<file path="src/rtl/div_pkg.sv">
// Shared constants and state encoding for the iterative divider.
package div_pkg;
  localparam int XLEN      = 32;
  localparam int DIV_ITERS = 16;

  localparam logic [XLEN-1:0] DIV0_QUOT = 32'hFFFF_FFFF;
  localparam logic [XLEN-1:0] OVF_QUOT  = 32'h8000_0000;

  typedef enum logic [1:0] {
    IDLE,
    CALC,
    FIX
  } div_state_e;
endpackage

</file>
<file path="src/rtl/div_step.sv">
// One restoring division step: shift in a dividend bit, trial-subtract the divisor.
module div_step
  import div_pkg::*;
(
  input  logic [XLEN:0]   rem_in,
  input  logic            dvd_bit,
  input  logic [XLEN-1:0] divisor,
  output logic [XLEN:0]   rem_out,
  output logic            q_bit
);

  logic [XLEN:0]   shifted;
  logic [XLEN+1:0] diff;

  always_comb begin
    shifted = {rem_in[XLEN-1:0], dvd_bit};
    diff    = {1'b0, shifted} - {2'b00, divisor};
    // a set top bit before the shift already guarantees the subtraction succeeds
    q_bit   = rem_in[XLEN] | ~diff[XLEN+1];
    rem_out = q_bit ? diff[XLEN:0] : shifted;
  end

endmodule

</file>
<file path="src/rtl/divider.sv">
// Iterative 32-bit divider (RISC-V DIV/DIVU/REM/REMU), two quotient bits per cycle.
// Optional DIVIDER_EARLY_OUT_EN skips iteration for divide-by-zero and signed overflow.
//
// state | meaning
// IDLE  | waiting for start, operands latched on accept
// CALC  | 16 cycles of two chained restoring steps
// FIX   | apply signs / special cases, write result, pulse valid
module divider
  import div_pkg::*;
(
  input  logic              clk,
  input  logic              rst,
  input  logic [XLEN-1:0]   rs1,
  input  logic [XLEN-1:0]   rs2,
  input  logic              op_signed,
  input  logic              start,
  output logic [2*XLEN-1:0] result,
  output logic              valid,
  output logic              busy
);

  div_state_e state_q, state_d;

  logic [XLEN-1:0] dvd_q, dsr_q, quot_q, rs1_q;
  logic [XLEN:0]   rem_q, rem_mid, rem_nxt;
  logic [3:0]      cnt_q;
  logic            q_neg_q, r_neg_q, div0_q, ovf_q;
  logic            qb_hi, qb_lo;

  logic            sign1, sign2, is_div0, is_ovf, last_iter;
  logic [XLEN-1:0] mag1, mag2, q_fix, r_fix;

  always_comb begin
    sign1     = op_signed & rs1[XLEN-1];
    sign2     = op_signed & rs2[XLEN-1];
    mag1      = sign1 ? -rs1 : rs1;
    mag2      = sign2 ? -rs2 : rs2;
    is_div0   = (rs2 == '0);
    is_ovf    = op_signed && (rs1 == OVF_QUOT) && (rs2 == '1);
    last_iter = (cnt_q == 4'(DIV_ITERS - 1));
  end

  div_step u_step_hi (
    .rem_in (rem_q),
    .dvd_bit(dvd_q[XLEN-1]),
    .divisor(dsr_q),
    .rem_out(rem_mid),
    .q_bit  (qb_hi)
  );

  div_step u_step_lo (
    .rem_in (rem_mid),
    .dvd_bit(dvd_q[XLEN-2]),
    .divisor(dsr_q),
    .rem_out(rem_nxt),
    .q_bit  (qb_lo)
  );

  always_ff @(posedge clk) begin
    if (rst) state_q <= IDLE;
    else     state_q <= state_d;
  end

  always_comb begin
    state_d = state_q;
    case (state_q)
      IDLE: begin
        if (start) begin
`ifdef DIVIDER_EARLY_OUT_EN
          state_d = (is_div0 || is_ovf) ? FIX : CALC;
`else
          state_d = CALC;
`endif
        end
      end
      CALC:    if (last_iter) state_d = FIX;
      FIX:     state_d = IDLE;
      default: state_d = IDLE;
    endcase
  end

  always_comb begin
    q_fix = q_neg_q ? -quot_q : quot_q;
    r_fix = r_neg_q ? -rem_q[XLEN-1:0] : rem_q[XLEN-1:0];
    if (div0_q) begin
      q_fix = DIV0_QUOT;
      r_fix = rs1_q;
    end else if (ovf_q) begin
      q_fix = OVF_QUOT;
      r_fix = '0;
    end
  end

  always_ff @(posedge clk) begin
    if (rst) begin
      result  <= '0;
      valid   <= 1'b0;
      dvd_q   <= '0;
      dsr_q   <= '0;
      quot_q  <= '0;
      rs1_q   <= '0;
      rem_q   <= '0;
      cnt_q   <= '0;
      q_neg_q <= 1'b0;
      r_neg_q <= 1'b0;
      div0_q  <= 1'b0;
      ovf_q   <= 1'b0;
    end else begin
      valid <= 1'b0;
      case (state_q)
        IDLE: begin
          if (start) begin
            dvd_q   <= mag1;
            dsr_q   <= mag2;
            rs1_q   <= rs1;
            q_neg_q <= sign1 ^ sign2;
            r_neg_q <= sign1;
            div0_q  <= is_div0;
            ovf_q   <= is_ovf;
            quot_q  <= '0;
            rem_q   <= '0;
            cnt_q   <= '0;
          end
        end
        CALC: begin
          rem_q  <= rem_nxt;
          quot_q <= {quot_q[XLEN-3:0], qb_hi, qb_lo};
          dvd_q  <= {dvd_q[XLEN-3:0], 2'b00};
          cnt_q  <= cnt_q + 4'd1;
        end
        FIX: begin
          result <= {r_fix, q_fix};
          valid  <= 1'b1;
        end
        default: ;
      endcase
    end
  end

  assign busy = (state_q != IDLE);

endmodule
</file>
<file path="config.mk">
export PLATFORM = ihp-sg13g2
export DESIGN_NAME = divider
export DESIGN_NICKNAME = d
export VERILOG_FILES = /design/src/rtl/div_pkg.sv /design/src/rtl/div_step.sv /design/src/rtl/divider.sv
export SDC_FILE = /design/constraint.sdc
export NUM_CORES = 1
export LEC_CHECK = 0
export BUFFER_PORTS_ARGS = -buffer_cell sg13g2_buf_2
export CAP_MARGIN = 30
export CORE_ASPECT_RATIO = 0.7
export CORE_UTILIZATION = 57
export DETAILED_ROUTE_END_ITERATION = 12
export PLACE_DENSITY = 0.77
export SLEW_MARGIN = 25
export SYNTH_ARGS = -nofsm -noshare
export SYNTH_HDL_FRONTEND = slang
export SYNTH_SLANG_ARGS = --single-unit
</file>
<file path="constraint.sdc">
create_clock -name clk -period 9.9 [get_ports clk]
set_clock_uncertainty 0.05 [all_clocks]
set_input_delay 0.99 -clock clk [delete_from_list [all_inputs] [get_ports clk]]
set_output_delay 0.99 -clock clk [all_outputs]
set_load 0.01 [all_outputs]
</file>
==> out/summary.txt, run 1 <==
Status -> complete, no violations
Commonest non-fill, non-tap cell in the layout -> nor2_1
Synthesized area per cell -> 13.4 µm²
Highest-count cells in the layout ignoring fill and taps -> nor2_1, nand2_1, dfrbpq_1, tiehi, o21ai_1
Min Tclk post-route -> 5.91 ns
Hold Crit Class -> reg -> reg
Ys Warns -> 1
Cell leakage power -> 1420 nW
Fillers -> 2,894
Metal3 routed wirelength -> 33.9 mm
Final core utilization -> 0.646
Layout Cells excl Fill -> 2,729
Final setup TNS -> 0 ns
Final hold violation count -> 0
CTS root buf -> buf_16
Setup slack at placement -> 4.16 ns
Initial Util -> 0.582
Clock share of power -> 0.178
Switching power -> 2.03 mW
Hold WS -> 0.247 ns
Max-fanout violation count -> 0
Sw frac -> 0.398
CP max stage cell -> a221oi_1
Tot GR Track Use -> 0.121
Row count -> 52
Crit path max fanout -> 8
Seq pwr share -> 0.286
Metal2 Wirelength -> 33.7 mm
CP Data Required Time -> 9.97 ns
Largest net degree at the start of global routing -> 9
Final WS setup -> 3.99 ns
Ports -> 134
RSZ-0062 raised after global routing -> false
Fmax -> 169 MHz
Clock latency on the worst-skew pair -> 0.26 ns
Design area -> 36,200 µm²
Synth top area share -> 0.355
GRT Residual Overflow -> 0
DR vias/cell -> 6.24
Post-cts sizing count -> 0
Seq/Total Area, Yosys -> 0.355
Setup violations, final -> 0
Pwr dens -> 141 nW/µm²
Mapped Area -> 32,600 µm²
Post-CTS Setup Repair Bufs -> 0
Initial antenna violation count -> 0
Input/output buffers -> 133
TritonCTS clock tree -> done
Clock-pin slew on the worst setup and hold paths -> 0.03 ns
H-tree depth -> 3
Critical path arrival -> 5.98 ns
Tcrit/Tclk final -> 0.597
Drt drc -> 0
Number of buffers inserted by hold repair at cts -> 0
Top cell type by total area after synthesis -> dfrbpq_1
Share of cells above drive strength 1 -> 0.0777
Post-synth cell types -> 42
Syn-to-layout area delta -> 11.1%
Via count of the first global-routing pass -> 17,000
Comb pwr share -> 0.536
GPL Wtd Cong -> 0.522
CTS buffer count -> 39
Total number of vias -> 17,000
First-pass GRT wire length -> 111 mm
Startpoint types -> flop
Die H -> 235 µm
Post-DP HPWL -> 57.0 mm
#FFs+latches synth -> 236
Total power -> 5.09 mW
Antenna Nets Post-Route -> 0
Antenna diode count -> 0
Die X-Extent -> 321 µm
Max-slew headroom -> 0.751
Slowest stage delay, CP -> 0.53 ns
Int Pwr -> 3.06 mW
WL per Instance -> 26.0 µm
Cells after DPL -> 2,687
Max cap viols -> 0
Tap cells -> 0
Slew Limit Fails -> 0
DP Area -> 34,400 µm²
Initial DRC count -> 1,080
CP endpoint kind -> flop
Area contributors post-synth -> dfrbpq_1, xnor2_1, o21ai_1, nor2_1, nand2_1
Crit Path Category -> reg -> reg
Worst VDD drop -> 0.00814 V
DRT Pass-1 Iters -> 5
CTS sink cnt -> 236
Clock tree buffer depth -> 3
Core area -> 56,000 µm²
Worst Tran Pin Value -> 0.623 ns
Synth Flop Type -> dfrbpq_1
Die area -> 75,400 µm²
Syn Inst Count -> 2,425
WL Metal4 -> 3.25 mm
Post-detailed-routing wire length -> 71.1 mm
Highest metal layer with signal wires -> Metal5
Final net count -> 2,796
-- power groups by stage --
stage	sequential [mW]	combinational (mW)	clock, mW
floorplan	1.41	2.34	0
global placement	1.46	2.56	0
detailed placement	1.47	2.64	0
CTS	1.46	2.67	0.913
global route	1.46	2.95	0.951
finish	1.46	2.73	0.907
-- cell type report --
class | instances | area, µm² | share of cell area
inverters | 81 | 443 | 0.0122
tie cells | 236 | 1710 | 0.0473
flip-flops and latches | 236 | 11600 | 0.319
clock inverters | 1 | 10.9 | 0.000300
repair buffers | 333 | 2660 | 0.0734
clock buffers | 41 | 1860 | 0.0513
multi-input cells | 1801 | 18000 | 0.496
-- cells by family after synthesis --
kind of cell	synth area share
buf+inv	0.0934
mux	0.00785
other cells	0.000223
simple gates	0.257
compound gates	0.177
xor+xnor	0.109
flops	0.355
-- layer usage --
layer   GRT usage  vias to the layer above
Metal3      0.210                      576
Metal5   0.000547                        -
Metal1          -                     8667
Metal4    0.00257                       26
Metal2      0.277                     7751
-- synth_stat cells (13+ instances only) --
cell type,n
a21o_1,46
a21oi_1,162
nand2_1,242
mux2_1,13
buf_4,17
buf_1,231
inv_1,80
nor4_1,16
xnor2_1,169
nand4_1,35
a221oi_1,72
and2_1,23
dfrbpq_1,236
nand2b_1,83
nor2b_1,59
or2_1,20
nor2_1,263
a22oi_1,60
buf_2,49
and3_1,16
xor2_1,76
nand3b_1,13
o21ai_1,214
nand3_1,44
nor3_1,117
-- sequential cells by signal (all words and copies together), names as in the netlist --
name     count
result      64
dsr_q       32
cnt_q        4
div0_q       1
rs1_q       32
rem_q       33
q_neg_q      1
quot_q      32
dvd_q       32
state_q      2
r_neg_q      1
ovf_q        1
valid        1
-- worst max-delay path, delay by kind of cell, from the launching register on --
family | cells | cell delay (ns)
and+or+nand+nor | 12 | 1.88
AOI/OAI and AO/OA | 11 | 2.63
DFF | 1 | 0.23
xor gates and xnor gates | 1 | 0.11
buffers and inverters | 4 | 0.86
-- worst paths after layout --
path	from	end	slack, ns	depth (start not counted)
setup / recovery	dsr_q[3]$_SDFFE_PP0P_	rem_q[22]$_SDFFE_PP0P_	3.99	28
setup reg to reg	dsr_q[3]$_SDFFE_PP0P_	rem_q[22]$_SDFFE_PP0P_	3.99	28
hold / removal	rs1_q[30]$_SDFFE_PP0P_	rs1_q[30]$_SDFFE_PP0P_	0.25	2
hold reg to reg	rs1_q[30]$_SDFFE_PP0P_	rs1_q[30]$_SDFFE_PP0P_	0.25	2
No activity file was read; power rests on OpenSTA's default activity.
==> run 2, diff against run 1 <==
CORE_UTILIZATION = 56   (was 57)
PLACE_DENSITY = 0.79   (was 0.77)
clock period = 5.4 ns   (was 9.9 ns; I/O delays follow)
==> out/summary.txt, run 2 (synthesized netlist as in run 1, its figures left out) <==
Post-DP HPWL -> 58.9 mm (+3.3%)
WP buf/inv -> 5 (+1)
CP endpoint -> rem_q[26]$_SDFFE_PP0P_
Initial antenna violation count -> 0 (unchanged)
Biggest regs -> result: 64 flops, rem_q: 33 flops
Commonest non-fill, non-tap cell in the layout -> nor2_1
GPL Wtd Cong -> 0.552 (+5.7%)
CP Data Required Time -> 5.48 ns (-4.49 ns)
Worst VDD drop -> 0.0127 V (+56%)
Max cap viols -> 0 (unchanged)
Syn-to-layout area delta -> 11.4%
Worst Tran Pin Value -> 0.486 ns (-0.137 ns)
Final hold violation count -> 0 (unchanged)
Layout Cells excl Fill -> 2,738 (+0.33%)
CTS buffer count -> 39 (unchanged)
Min Tclk post-route -> 5.06 ns (-0.845 ns)
Highest-count cells in the layout ignoring fill and taps -> nor2_1, nand2_1, dfrbpq_1, tiehi, o21ai_1
Post-detailed-routing wire length -> 73.0 mm (+2.7%)
Die X-Extent -> 323 µm (+0.79%)
WL Metal4 -> 3.50 mm (+7.5%)
Critical Path Start -> rem_q[2]$_SDFFE_PP0P_
GRT Residual Overflow -> 0 (unchanged)
Hold path cells -> 2 (unchanged)
Initial DRC count -> 987 (-8.6%)
Max-slew headroom -> 0.806 (+0.0547)
TritonCTS clock tree -> done
Final setup TNS -> 0 ns (unchanged)
Flop2flop setup slack -> 0.34 ns (-3.65 ns)
Startpoint types -> flop
Antenna Nets Post-Route -> 0 (unchanged)
Hold Crit Class -> reg -> reg
Max-fanout violation count -> 0 (unchanged)
Area of the multi-input gates -> 18,000 µm² (about the same)
Drt drc -> 0 (unchanged)
Initial Util -> 0.565 (-0.0167)
Antenna diode count -> 0 (unchanged)
Tcrit/Tclk final -> 0.938 (+0.341)
Row count -> 53 (+1.9%)
Total number of vias -> 17,200 (+1.2%)
CTS sink cnt -> 236 (unchanged)
Critical Path Most Common Cell -> buf_1
Final net count -> 2,805 (+0.32%)
Metal2 Wirelength -> 34.1 mm (+1.1%)
Die H -> 237 µm (+0.76%)
DR vias/cell -> 6.29 (+0.90%)
Core area -> 57,700 µm² (+3.0%)
Fillers -> 3,100 (+7.1%)
Pwr dens -> 258 nW/µm² (+84%)
Clock-pin slew on the worst setup and hold paths -> 0.03 ns (about the same)
First-pass GRT wire length -> 113 mm (+2.3%)
Input/output buffers -> 133 (unchanged)
Cells after DPL -> 2,686 (-0.037%)
Critical path arrival -> 5.14 ns (-0.84 ns)
Slowest stage delay, CP -> 0.27 ns (-0.26 ns)
Die area -> 76,600 µm² (+1.6%)
Top reg by flops -> result
H-tree depth -> 3 (unchanged)
Number of buffers inserted by hold repair at cts -> 0 (unchanged)
Setup violations, final -> 0 (unchanged)
Largest net degree at the start of global routing -> 9 (unchanged)
Sequential cell area -> 11,600 µm² (unchanged)
CP Depth -> 28 (unchanged)
Crit path max fanout -> 8 (unchanged)
Slew Limit Fails -> 0 (unchanged)
Tap cells -> 0 (unchanged)
CTS root buf -> buf_16
Crit Path Category -> reg -> reg
CP endpoint kind -> flop
R2r worst-path depth -> 28 (unchanged)
Reg-to-reg startpoint -> rem_q[2]$_SDFFE_PP0P_
Final core utilization -> 0.629 (-0.0171)
Metal3 routed wirelength -> 35.3 mm (+4.1%)
Clock latency on the worst-skew pair -> 0.26 ns (about the same)
Status -> complete, no violations
CP max stage cell -> a221oi_1
Ports -> 134 (unchanged)
WL per Instance -> 26.7 µm (+2.3%)
DRT Pass-1 Iters -> 5 (unchanged)
Clock tree buffer depth -> 3 (unchanged)
Tot GR Track Use -> 0.123 (+0.00150)
RSZ-0062 raised after global routing -> false
Via count of the first global-routing pass -> 17,000 (+0.23%)
RR Endpoint -> rem_q[26]$_SDFFE_PP0P_
Max reg flops -> 64 (unchanged)
Cell leakage power -> 1510 nW (+5.9%)
Fmax -> 198 MHz (+17%)
Critical path's top delay family -> compound AO/OA/AOI/OAI gates
Share of cells above drive strength 1 -> 0.0789 (+0.00121)
==> run 2: changes by cell type in the layout (fill, tap and decap cells not counted), sizes merged <==
cell	before	now
buf	374	383
==> run 2: routing by layer <==
metal / vias to the layer above / share of wire / track usage
Metal1: 8695 / - / -
Metal2: 7904 / 0.47 / 0.278
Metal3: 610 / 0.48 / 0.214
Metal4: 21 / 0.048 / 0.00383
Metal5: - / 0.0017 / 0
==> run 2: where the power goes <==
group	switching, mW	total, mW	internal (mW)
clock	0.558	1.67	1.11
combinational	3.05	5.03	1.98
sequential	0.117	2.67	2.56
==> run 2: repair_timing <==
action                     in CTS  in global routing
setup endpoints to repair       0                 21
gates resized for setup         0                  1
setup buffers                   0                 10
==> run 2: tightest hold or removal path: cells and delay by family, from the launching register on <==
kind            cells  cell delay [ns]
flops               1             0.17
simple gates        1             0.03
compound gates      1             0.05
==> run 2: how the worst min path moves through the flow <==
stage	startpoint	to	slack (ns)
2_1_floorplan	rem_q[32]$_SDFFE_PP0P_	rem_q[32]$_SDFFE_PP0P_	0.22
3_3_place_gp	rs1_q[18]$_SDFFE_PP0P_	rs1_q[18]$_SDFFE_PP0P_	0.24
3_5_place_dp	rs1_q[28]$_SDFFE_PP0P_	rs1_q[28]$_SDFFE_PP0P_	0.24
4_1_cts	rs1_q[18]$_SDFFE_PP0P_	rs1_q[18]$_SDFFE_PP0P_	0.25
5_1_grt	rs1_q[13]$_SDFFE_PP0P_	rs1_q[13]$_SDFFE_PP0P_	0.26
6_report	rs1_q[13]$_SDFFE_PP0P_	rs1_q[13]$_SDFFE_PP0P_	0.25
==> run 2: through the flow <==
step	setup slack, ns	area (µm²)	hold slack [ns]	total power, mW
global placement	0.497	34400	0.240	7.40
floorplan	1.50	34300	0.222	6.88
finish	0.337	36300	0.249	9.37
detailed placement	0.376	34400	0.243	7.52
CTS	0.334	36200	0.250	9.22
global route	0.0429	36300	0.263	9.87
==> run 2: layout make-up <==
| type | count | share of cell area |
|---|---|---|
| tie | 236 | 0.0472 |
| sequential | 236 | 0.318 |
| inverter | 81 | 0.0122 |
| clock inverter | 1 | 0.000300 |
| clock buffer | 41 | 0.0512 |
| timing repair buffer | 342 | 0.0752 |
| multi-input combinational | 1801 | 0.496 |
